--- src/rtl/mem_pkg.sv ---
// Shared definitions for the MEM stage: memory-op codes, FSM states and op predicates.
package mem_pkg;

  typedef enum logic [3:0] {
    MEM_NONE = 4'd0,
    MEM_LB   = 4'd1,
    MEM_LBU  = 4'd2,
    MEM_LH   = 4'd3,
    MEM_LHU  = 4'd4,
    MEM_LW   = 4'd5,
    MEM_SB   = 4'd6,
    MEM_SH   = 4'd7,
    MEM_SW   = 4'd8
  } mem_op_e;

  typedef enum logic {
    IDLE   = 1'b0,
    ACCESS = 1'b1
  } state_e;

  function automatic logic is_load(mem_op_e op);
    return op inside {MEM_LB, MEM_LBU, MEM_LH, MEM_LHU, MEM_LW};
  endfunction

  function automatic logic is_store(mem_op_e op);
    return op inside {MEM_SB, MEM_SH, MEM_SW};
  endfunction

endpackage

--- src/rtl/mem_align.sv ---
// Byte-lane steering: store-side enables/replication/alignment check and load-side extension.
module mem_align
  import mem_pkg::*;
(
  input  mem_op_e     op,
  input  logic [1:0]  addr_lo,
  input  logic [31:0] store_data,
  input  mem_op_e     ld_op,
  input  logic [1:0]  ld_lo,
  input  logic [31:0] rdata,
  output logic [3:0]  be,
  output logic [31:0] wdata,
  output logic        misaligned,
  output logic [31:0] load_data
);

  logic [7:0]  ld_byte;
  logic [15:0] ld_half;

  always_comb begin
    be         = 4'b0000;
    wdata      = store_data;
    misaligned = 1'b0;
    case (op)
      MEM_LB, MEM_LBU, MEM_SB: begin
        be    = 4'b0001 << addr_lo;
        wdata = {4{store_data[7:0]}};
      end
      MEM_LH, MEM_LHU, MEM_SH: begin
        be         = addr_lo[1] ? 4'b1100 : 4'b0011;
        wdata      = {2{store_data[15:0]}};
        misaligned = addr_lo[0];
      end
      MEM_LW, MEM_SW: begin
        be         = 4'b1111;
        misaligned = |addr_lo;
      end
      default: ;
    endcase
  end

  // Little-endian lane select from the captured address
  always_comb begin
    ld_byte   = rdata[{ld_lo, 3'b000} +: 8];
    ld_half   = ld_lo[1] ? rdata[31:16] : rdata[15:0];
    load_data = rdata;
    case (ld_op)
      MEM_LB:  load_data = {{24{ld_byte[7]}}, ld_byte};
      MEM_LBU: load_data = {24'd0, ld_byte};
      MEM_LH:  load_data = {{16{ld_half[15]}}, ld_half};
      MEM_LHU: load_data = {16'd0, ld_half};
      default: load_data = rdata;
    endcase
  end

endmodule

--- src/rtl/mem_access.sv ---
// MIPS MEM stage: issues loads/stores on a req/ack port, stalls upstream while pending,
// and hands the final register-write triple to writeback.
module mem_access
  import mem_pkg::*;
#(
  parameter int unsigned ADDR_W  = 32,
  parameter int unsigned TIMEOUT = 255
) (
  input  logic              clk,
  input  logic              rst,
  input  logic              ex_valid_i,
  input  logic [4:0]        write_r_i,
  input  logic              write_en_i,
  input  logic [31:0]       write_data_i,
  input  logic [31:0]       mm_addr_i,
  input  logic [31:0]       store_data_i,
  input  logic [3:0]        mem_op_i,
  output logic              mem_stall_o,
  output logic              dm_req_o,
  output logic              dm_we_o,
  output logic [ADDR_W-1:0] dm_addr_o,
  output logic [3:0]        dm_be_o,
  output logic [31:0]       dm_wdata_o,
  input  logic              dm_ack_i,
  input  logic [31:0]       dm_rdata_i,
  output logic              wb_valid_o,
  output logic [4:0]        wb_r_o,
  output logic              wb_en_o,
  output logic [31:0]       wb_data_o,
  output logic              addr_err_o,
  output logic              bus_err_o,
  output logic [31:0]       bad_addr_o
);

  localparam int unsigned CNT_W = 16;

  state_e           state;
  logic [CNT_W-1:0] cnt;
  logic [4:0]       cap_r;
  logic             cap_en;
  mem_op_e          cap_op;
  logic [31:0]      cap_addr;

  mem_op_e          op_c;
  logic [3:0]       be_c;
  logic [31:0]      wdata_c;
  logic             misaligned_c;
  logic [31:0]      load_data_c;

  assign op_c        = mem_op_e'(mem_op_i);
  assign mem_stall_o = (state == ACCESS);

  mem_align u_align (
    .op         (op_c),
    .addr_lo    (mm_addr_i[1:0]),
    .store_data (store_data_i),
    .ld_op      (cap_op),
    .ld_lo      (cap_addr[1:0]),
    .rdata      (dm_rdata_i),
    .be         (be_c),
    .wdata      (wdata_c),
    .misaligned (misaligned_c),
    .load_data  (load_data_c)
  );

  always_ff @(posedge clk or negedge rst) begin
    if (!rst) begin
      state      <= IDLE;
      cnt        <= '0;
      cap_r      <= '0;
      cap_en     <= 1'b0;
      cap_op     <= MEM_NONE;
      cap_addr   <= '0;
      dm_req_o   <= 1'b0;
      dm_we_o    <= 1'b0;
      dm_addr_o  <= '0;
      dm_be_o    <= '0;
      dm_wdata_o <= '0;
      wb_valid_o <= 1'b0;
      wb_r_o     <= '0;
      wb_en_o    <= 1'b0;
      wb_data_o  <= '0;
      addr_err_o <= 1'b0;
      bus_err_o  <= 1'b0;
      bad_addr_o <= '0;
    end else begin
      addr_err_o <= 1'b0;
      bus_err_o  <= 1'b0;
      case (state)
        IDLE: begin
          if (!ex_valid_i) begin
            wb_valid_o <= 1'b0;
          end else if (!(is_load(op_c) || is_store(op_c))) begin
            wb_valid_o <= 1'b1;
            wb_r_o     <= write_r_i;
            wb_en_o    <= write_en_i && (write_r_i != 5'd0);
            wb_data_o  <= write_data_i;
          end else if (misaligned_c) begin
            wb_valid_o <= 1'b1;
            wb_r_o     <= write_r_i;
            wb_en_o    <= 1'b0;
            wb_data_o  <= '0;
            addr_err_o <= 1'b1;
            bad_addr_o <= mm_addr_i;
          end else begin
            state      <= ACCESS;
            cnt        <= '0;
            dm_req_o   <= 1'b1;
            dm_we_o    <= is_store(op_c);
            dm_addr_o  <= {mm_addr_i[ADDR_W-1:2], 2'b00};
            dm_be_o    <= be_c;
            dm_wdata_o <= wdata_c;
            cap_r      <= write_r_i;
            cap_en     <= write_en_i;
            cap_op     <= op_c;
            cap_addr   <= mm_addr_i;
            wb_valid_o <= 1'b0;
          end
        end
        ACCESS: begin
          // Ack takes priority over a timeout landing in the same cycle
          if (dm_ack_i) begin
            state      <= IDLE;
            dm_req_o   <= 1'b0;
            wb_valid_o <= 1'b1;
            wb_r_o     <= cap_r;
            wb_en_o    <= is_load(cap_op) && cap_en && (cap_r != 5'd0);
            wb_data_o  <= is_load(cap_op) ? load_data_c : 32'd0;
          end else if (cnt == CNT_W'(TIMEOUT - 1)) begin
            state      <= IDLE;
            dm_req_o   <= 1'b0;
            bus_err_o  <= 1'b1;
            bad_addr_o <= cap_addr;
            wb_valid_o <= 1'b1;
            wb_r_o     <= cap_r;
            wb_en_o    <= 1'b0;
            wb_data_o  <= '0;
          end else begin
            cnt <= cnt + CNT_W'(1);
          end
        end
        default: state <= IDLE;
      endcase
    end
  end

endmodule

--- config.mk ---
export PLATFORM = asap7
export DESIGN_NAME = mem_access
export DESIGN_NICKNAME = d
export VERILOG_FILES = /design/src/rtl/mem_pkg.sv /design/src/rtl/mem_align.sv /design/src/rtl/mem_access.sv
export SDC_FILE = /design/constraint.sdc
export NUM_CORES = 1
export LEC_CHECK = 0
export BUFFER_PORTS_ARGS = -buffer_cell BUFx2_ASAP7_75t_R
export CAP_MARGIN = 20
export CORE_MARGIN = 1
export CORE_UTILIZATION = 45
export CORNER = TC
export CTS_BUF_LIST = BUFx4_ASAP7_75t_R BUFx8_ASAP7_75t_R BUFx16f_ASAP7_75t_R
export DETAILED_ROUTE_END_ITERATION = 10
export GPL_ROUTABILITY_DRIVEN = 0
export PLACE_DENSITY = 0.8
export SLEW_MARGIN = 15
export SYNTH_ARGS = -nofsm -noshare
export SYNTH_HDL_FRONTEND = slang
export SYNTH_SLANG_ARGS = --single-unit
--- constraint.sdc ---
# times in ps, capacitances in fF
create_clock -name clk -period 482 [get_ports clk]
set_input_delay 144.6 -clock clk [delete_from_list [all_inputs] [get_ports clk]]
set_output_delay 144.6 -clock clk [all_outputs]
set_load 0.5 [all_outputs]
--- asap7_excerpts/config.mk ---
# Excerpt of asap7/config.mk
# The design's config.mk overrides what is set with ?=.
export DONT_USE_CELLS          = *x1p*_ASAP7* *xp*_ASAP7*
export DONT_USE_CELLS          += SDF* ICG*
export PLACE_DENSITY ?= 0.60
export MIN_ROUTING_LAYER       ?= M2
export MIN_CLK_ROUTING_LAYER   ?= M4
export MAX_ROUTING_LAYER       ?= M7
--- asap7_excerpts/tech.lef ---
# Excerpt of asap7/lef/asap7_tech_1x_201209.lef
LAYER M1
  TYPE ROUTING ;
  DIRECTION VERTICAL ;
  PITCH 0.036 ;
  WIDTH 0.018 ;
END M1
LAYER M2
  TYPE ROUTING ;
  DIRECTION HORIZONTAL ;
  WIDTH 0.018 ;
  PITCH 0.045 0.036 ;
END M2
LAYER M3
  TYPE ROUTING ;
  DIRECTION VERTICAL ;
  PITCH 0.036 ;
  WIDTH 0.018 ;
END M3
LAYER M4
  TYPE ROUTING ;
  DIRECTION HORIZONTAL ;
  PITCH 0.048 ;
  WIDTH 0.024 ;
END M4
LAYER M5
  TYPE ROUTING ;
  DIRECTION VERTICAL ;
  PITCH 0.048 ;
  WIDTH 0.024 ;
END M5
LAYER M6
  TYPE ROUTING ;
  DIRECTION HORIZONTAL ;
  PITCH 0.064 ;
  WIDTH 0.032 ;
END M6
LAYER M7
  TYPE ROUTING ;
  DIRECTION VERTICAL ;
  PITCH 0.064 ;
  WIDTH 0.032 ;
  TYPE ROUTING ;
  DIRECTION VERTICAL ;
END M7
# Excerpt of asap7/lef/asap7sc7p5t_28_R_1x_220121a.lef
SITE asap7sc7p5t
  CLASS CORE ;
  SIZE 0.054 BY 0.270 ;
END asap7sc7p5t
--- asap7_excerpts/setRC.tcl ---
# Excerpt of asap7/setRC.tcl
# Resistance in kohm and capacitance in fF, per um of wire. Final timing uses extracted values instead.
set_layer_rc -layer M2 -resistance 4.62311E-02 -capacitance 1.84542E-01
set_layer_rc -layer M3 -resistance 3.63251E-02 -capacitance 1.53955E-01
set_layer_rc -layer M4 -resistance 2.03083E-02 -capacitance 1.89434E-01
set_layer_rc -layer M5 -resistance 1.93005E-02 -capacitance 1.71593E-01
set_layer_rc -layer M6 -resistance 1.18619E-02 -capacitance 1.76146E-01
set_layer_rc -layer M7 -resistance 1.25311E-02 -capacitance 1.47030E-01
set_wire_rc -signal -resistance 3.23151E-02 -capacitance 1.73323E-01
set_wire_rc -clock -resistance 5.13971E-02 -capacitance 1.44549E-01
--- asap7_excerpts/cells.lib ---
/* An excerpt, not the whole library; the values are those that the flow read. Cells: for some kinds
   of gate, the type with the most total area after synthesis. Some cells of the worst setup path
   after layout are included. Delay tables are given for some arcs of that path, cut to the rows and
   columns near its slews and loads. Units and nominal conditions, the same in each file, are given
   once. Everything else is left out. */
/* asap7/lib/NLDM/asap7sc7p5t_AO_RVT_TT_nldm_211120.lib.gz */
library (asap7sc7p5t_AO_RVT_TT_nldm_211120) {
  delay_model : table_lookup;
  capacitive_load_unit (1,ff);
  leakage_power_unit : "1pW";
  time_unit : "1ps";
  voltage_unit : "1V";
  nom_temperature : 25;
  nom_voltage : 0.7;
  operating_conditions (PVT_0P7V_25C) {
    process : 1;
    temperature : 25;
    voltage : 0.7;
  }
  cell (AO31x2_ASAP7_75t_R) {
    area : 0.23328;
    leakage_power () {
      value : 216.797;
    }
    pin (Y) {
      direction : output;
      function : "(A1 * A2 * A3) + (B)";
      max_capacitance : 92.16;
    }
    pin (A1) {
      direction : input;
      capacitance : 1.10756;
    }
    pin (A2) {
      direction : input;
      capacitance : 1.03094;
    }
    pin (A3) {
      direction : input;
      capacitance : 1.02065;
    }
    pin (B) {
      direction : input;
      capacitance : 0.911775;
    }
  }
}
/* asap7/lib/NLDM/asap7sc7p5t_INVBUF_RVT_TT_nldm_220122.lib.gz */
library (asap7sc7p5t_INVBUF_RVT_TT_nldm_211120) {
  lu_table_template (delay_template_7x7_x1) {
    variable_1 : input_net_transition;
    variable_2 : total_output_net_capacitance;
  }
  cell (BUFx2_ASAP7_75t_R) {
    area : 0.0729;
    pin (Y) {
      direction : output;
      function : "A";
      max_capacitance : 92.16;
      timing () {
        related_pin : "A";
        timing_sense : positive_unate;
        timing_type : combinational;
        cell_rise (delay_template_7x7_x1) {
          index_1 ("80, 160");
          index_2 ("1.44, 2.88");
          values ( \
            "34.9755, 38.488", \
            "44.65, 48.4698" \
          );
        }
      }
    }
    pin (A) {
      direction : input;
      capacitance : 0.534279;
    }
  }
  cell (INVx1_ASAP7_75t_R) {
    area : 0.04374;
    pin (Y) {
      direction : output;
      function : "!A";
      max_capacitance : 46.08;
      timing () {
        related_pin : "A";
        timing_sense : negative_unate;
        timing_type : combinational;
        cell_rise (delay_template_7x7_x1) {
          index_1 ("40, 80");
          index_2 ("5.76, 11.52");
          values ( \
            "39.9619, 62.513", \
            "54.3196, 77.9532" \
          );
        }
      }
    }
    pin (A) {
      direction : input;
      capacitance : 0.619928;
    }
  }
}
/* asap7/lib/NLDM/asap7sc7p5t_OA_RVT_TT_nldm_211120.lib.gz */
library (asap7sc7p5t_OA_RVT_TT_nldm_211120) {
  cell (OA31x2_ASAP7_75t_R) {
    area : 0.2187;
    leakage_power () {
      value : 191.122;
    }
    pin (Y) {
      direction : output;
      function : "(A1 * B1) + (A2 * B1) + (A3 * B1)";
      max_capacitance : 92.16;
    }
    pin (A1) {
      direction : input;
      capacitance : 0.881756;
    }
    pin (A2) {
      direction : input;
      capacitance : 0.886317;
    }
    pin (A3) {
      direction : input;
      capacitance : 1.06364;
    }
    pin (B1) {
      direction : input;
      capacitance : 0.5018;
    }
  }
}
/* asap7/lib/NLDM/asap7sc7p5t_SEQ_RVT_TT_nldm_220123.lib */
library (asap7sc7p5t_SEQ_RVT_TT_nldm_220123) {
  lu_table_template (delay_template_7x7) {
    variable_1 : input_net_transition;
    variable_2 : total_output_net_capacitance;
  }
  cell (DFFASRHQNx1_ASAP7_75t_R) {
    area : 0.37908;
    leakage_power () {
      value : 288.555;
    }
    pin (QN) {
      direction : output;
      function : "IQN";
      max_capacitance : 46.08;
      timing () {
        related_pin : "CLK";
        timing_sense : non_unate;
        timing_type : rising_edge;
        cell_fall (delay_template_7x7) {
          index_1 ("5, 10, 20");
          index_2 ("2.88, 5.76, 11.52");
          values ( \
            "67.2161, 80.6453, 102.26", \
            "68.9454, 82.3745, 103.994", \
            "72.3062, 85.7377, 107.359" \
          );
        }
      }
    }
    pin (CLK) {
      direction : input;
      capacitance : 0.462899;
    }
    pin (D) {
      direction : input;
      capacitance : 0.561679;
    }
    pin (RESETN) {
      direction : input;
      capacitance : 0.73979;
    }
    pin (SETN) {
      direction : input;
      capacitance : 1.07945;
    }
    ff (IQN,IQNN) {
      clear : "!SETN";
      clocked_on : "CLK";
      next_state : "!D";
      preset : "!RESETN";
    }
  }
}
# [Use of the excerpt's cells after synthesis]
[synth_cell_usage] cell="DFFASRHQNx1" n=170 total_area_um2=64.444
[synth_cell_usage] cell="OA31x2" n=61 total_area_um2=13.341
[synth_cell_usage] cell="AO31x2" n=40 total_area_um2=9.331
[synth_cell_usage] cell="BUFx2" n=117 total_area_um2=8.529
[synth_cell_usage] cell="INVx1" n=165 total_area_um2=7.217
[synth_cell_usage] cell="other types (31)" n=626 total_area_um2=60.594
[synth_cell_usage] cell="total" n=1179 total_area_um2=163.456

# [Slew, load and delay along the final worst setup path]
# Extracted parasitics: loads include the wires, and delays are computed at the effective capacitance, not at the whole load.
[layout_launch] kind="register to output" launch_clk_at_ps=107.3
[layout_arcs] cell="DFFASRHQNx1" pins="CLK->QN" edge_in_out="rise->fall" wire_delay_in_ps=0.0 in_slew_ps=15.0 fanout=8 load_cap_fF=7.17 arc_delay_ps=88.8 out_arrival_ps=196.0
[layout_arcs] cell="INVx1" pins="A->Y" edge_in_out="fall->rise" wire_delay_in_ps=1.1 in_slew_ps=68.3 fanout=9 load_cap_fF=7.70 arc_delay_ps=57.3 out_arrival_ps=254.4
[layout_arcs] cell="BUFx2" pins="A->Y" edge_in_out="rise->rise" wire_delay_in_ps=2.4 in_slew_ps=81.6 fanout=1 load_cap_fF=0.69 arc_delay_ps=33.3 out_arrival_ps=290.1
[layout_path_end] t_arrival_ps=290.1 required_ps=337.4 slack_ps=47.3

==> impl_metrics.yaml <==
timing:
  setup_viol: 0
  rsz0062_at_grt: "false"
  max-slew-margin-rel_pct: 33.3
  hold_viol_final: 0
  fmax_mhz: 2300
  skew_ps: 7.98
  setup_tns_ps: 0
  drv_slew: 0
  fin_crit_ps: 435
  min_period_over_period_pct: 90.2
  tightest_slew_ps: 213
cells_and_area:
  n_antenna_cell: 0
  syn_to_final_growth_pct: 19.6
  layout-drive-gt1-share_pct: 42.1
  fin_nets: 1695
  finalNonFillerCells: 1706
synth:
  ys_ff_latch: 170
  ys_top_cells_by_area: "DFFASRHQNx1 39%, OA31x2 8.2%, AO31x2 5.7%, AND3x1 5.4%, BUFx2 5.2%"
  synth_top_area_share_pct: 39.4
  synth_ff_type: "DFFASRHQNx1"
  syn-cell-area_um2: 163
  postSynth.asyncResetShare_pct: 100
  netlist_instances: 1179
  syn_avg_cell_area_um2: 0.139
  yosysTopAreaCell: "DFFASRHQNx1"
  synth_cell_types: 36
  yosysWarnings: 1
  synth_seq_area_share_pct: 39.4
placed_design:
  port_buffers: 283
  dpl.cell_count: 1674
  dp_hpwl_um: 2970
power:
  combinationalPowerShare_pct: 40.0
  power_frac_seq_pct: 35.4
  p_leak_nw: 136
  intPower_w: 0.00118
  pwr-share-clk_pct: 24.6
  worst_ir_drop_vdd_mv: 3.72
  swShare_pct: 34.1
  p_sw_w: 0.000608
  power_density_mw_per_mm2: 9120
clock_network:
  root_buffer: "BUFx4"
  cts_inserted_buffers: 17
  clock-sinks: 170
  cts_hold_buf: 0
  cts_tree: "done"
  path_clk_slew_ps: 15
  clock_path_buffers: 2
  htree_levels: 4
  clock_latency_ps: 110
  cts_resized: 0
  cts_setup_buffers: 0
critical_path:
  endpoint_kind: "output pin"
  critPathRequiredTime_ps: 337
  cp_slowest_cell: "DFFASRHQNx1"
  start_kind: "register"
  path_max_fanout: 9
  crit_chain: "INVx1 -> BUFx2"
  crit_type: "register to output pin"
  crit_arrival_ps: 290
  cp_slowest_stage_delay_ps: 89
grt:
  grt_max_degree: 87
  grtUsageTotal_pct: 10.8
  grt_overflow: 0
  grt_pass1_vias: 11491
  grt_pass1_wl_um: 6080
job:
  cap_violations: 0
drt:
  first_pass_iters: 4
  dr_wl_m4_um: 565
  wl_per_cell_um: 2.36
  wl_m3_um: 1910
  drc: 0
  finalWirelength_um: 4020
  drt_iter0_markers: 286
  vias_per_cell: 7.42
  num_vias: 12650
  drt-m2-wl_um: 1370
  antenna_left: 0
floorplanning:
  die_w_um: 21.1
  io_pins: 286
  initial_utilization_pct: 45.5
  die_h_um: 21.1
  core_area_um2: 359
  fp-row-count: 70
  die-area_um2: 443
outcome:
  status: "finished, final reports clean"
worst_hold_path:
  hold_class: "input port to async pin"
sequential cells by signal, indices dropped and copies added (netlist names), 4 cells and up:
name,flops
bad_addr_o,32
cap_addr,32
cap_op,4
cap_r,5
cnt,16
dm_be_o,4
dm_wdata_o,32
wb_data_o,32
wb_r_o,5
synthesized netlist by cell type, types with 2 or more instances:
library cell / n
OR5x1: 8
INVx1: 165
OR2x2: 6
NAND3x1: 2
AO21x1: 94
OAI21x1: 9
OR4x1: 8
NAND2x1: 79
BUFx2: 117
AO221x1: 2
NOR2x1: 13
AO32x1: 8
AOI211x1: 6
OA31x2: 61
AND4x1: 11
BUFx6f: 2
BUFx3: 4
AND3x1: 101
OA211x2: 30
AOI21x1: 40
XOR2x2: 2
AND5x1: 3
AO31x2: 40
OA21x2: 80
DFFASRHQNx1: 170
BUFx4f: 2
OR3x1: 14
AND2x2: 94
placed cells by master (no fill, tap or decap), types with 2 or more instances in the layout:
cell type and n:
AND2x2 94, AND3x1 101, AND4x1 11, AND5x1 3, AO21x1 94, AO221x1 2, AO31x2 40, AO32x1 8
AOI211x1 6, AOI21x1 40, BUFx16f 16, BUFx2 282, BUFx3 18, BUFx6f 9, DFFASRHQNx1 170, INVx1 165
INVx2 3, INVx3 4, INVx4 5, INVx6 2, NAND2x1 79, NAND3x1 2, NOR2x1 13, OA211x2 30
OA21x2 80, OA31x2 61, OAI21x1 9, OR2x2 6, OR3x1 14, OR4x1 8, OR5x1 8, TIEHIx1 170
TIELOx1 2, XOR2x2 2
worst max-delay path, delay by kind of cell, from the launching register on:
family | cells | cell delay [ps]
buffers and inverters | 2 | 91
DFF | 1 | 89
metrics by stage:
step | power (W) | worst slack (ps) | util, % | hold slack (ps) | area (µm²)
5_1_grt | 0.00184 | 35.5 | 54.4 | 41.8 | 196
3_5_place_dp | 0.00135 | 34.1 | 52.6 | 56.9 | 189
2_1_floorplan | 0.00116 | 59.3 | - | 54.8 | 171
4_1_cts | 0.00179 | 46.0 | 54.4 | 47.8 | 196
3_3_place_gp | 0.00134 | 37.0 | 52.6 | 57.4 | 189
6_report | 0.00178 | 47.3 | 54.4 | 46.1 | 196
final timing paths:
check | startpoint | end | slack [ps] | cells after the start
min reg2reg | wb_valid_o$_DFFE_PN0P_ | wb_valid_o$_DFFE_PN0P_ | 57 | 1
min | rst | bad_addr_o[22]$_DFFE_PN0P_ | 46 | 1
max in group asynchronous | rst | cap_r[4]$_DFFE_PN0P_ | 299 | 2
max reg2reg | cap_addr[1]$_DFFE_PN0P_ | wb_data_o[17]$_DFFE_PN0P_ | 100 | 5
max | mem_stall_o$_DFF_PN0_ | mem_stall_o | 47 | 2
min in group clk | wb_valid_o$_DFFE_PN0P_ | wb_valid_o$_DFFE_PN0P_ | 57 | 1
metal layers:
metal  share of wire (%)  track usage (%)
M7                     0                0
M6                     0                0
M2                    34             25.2
M4                    14             3.72
M3                    47             20.9
M5                   4.6             3.56
cells by family after synthesis:
family	synth area share [%]
AO/OA/AOI/OAI	31.2
XOR/XNOR	0.401
flip-flops	39.4
buffers and inverters	10.3
AND/OR/NAND/NOR	18.6
other	0.0535
power by group through the flow:
stage,combinational (W),sequential (W),clock [W]
2_1_floorplan,0.000546,0.000615,0
3_3_place_gp,0.000703,0.000637,0
3_5_place_dp,0.000714,0.000637,0
4_1_cts,0.000716,0.000631,0.000442
5_1_grt,0.000749,0.000639,0.000456
6_report,0.000714,0.000632,0.000439
layout make-up:
type / count / area (µm²)
fill: 1797 / 164
multi-input combinational: 716 / 82.0
sequential: 170 / 64.4
timing repair buffer: 311 / 23.8
tie: 172 / 7.52
inverter: 165 / 7.22
clock buffer: 17 / 5.23
tap: 140 / 4.08
clock inverter: 15 / 1.24
Note: power is estimated with default switching activity, not from simulation.
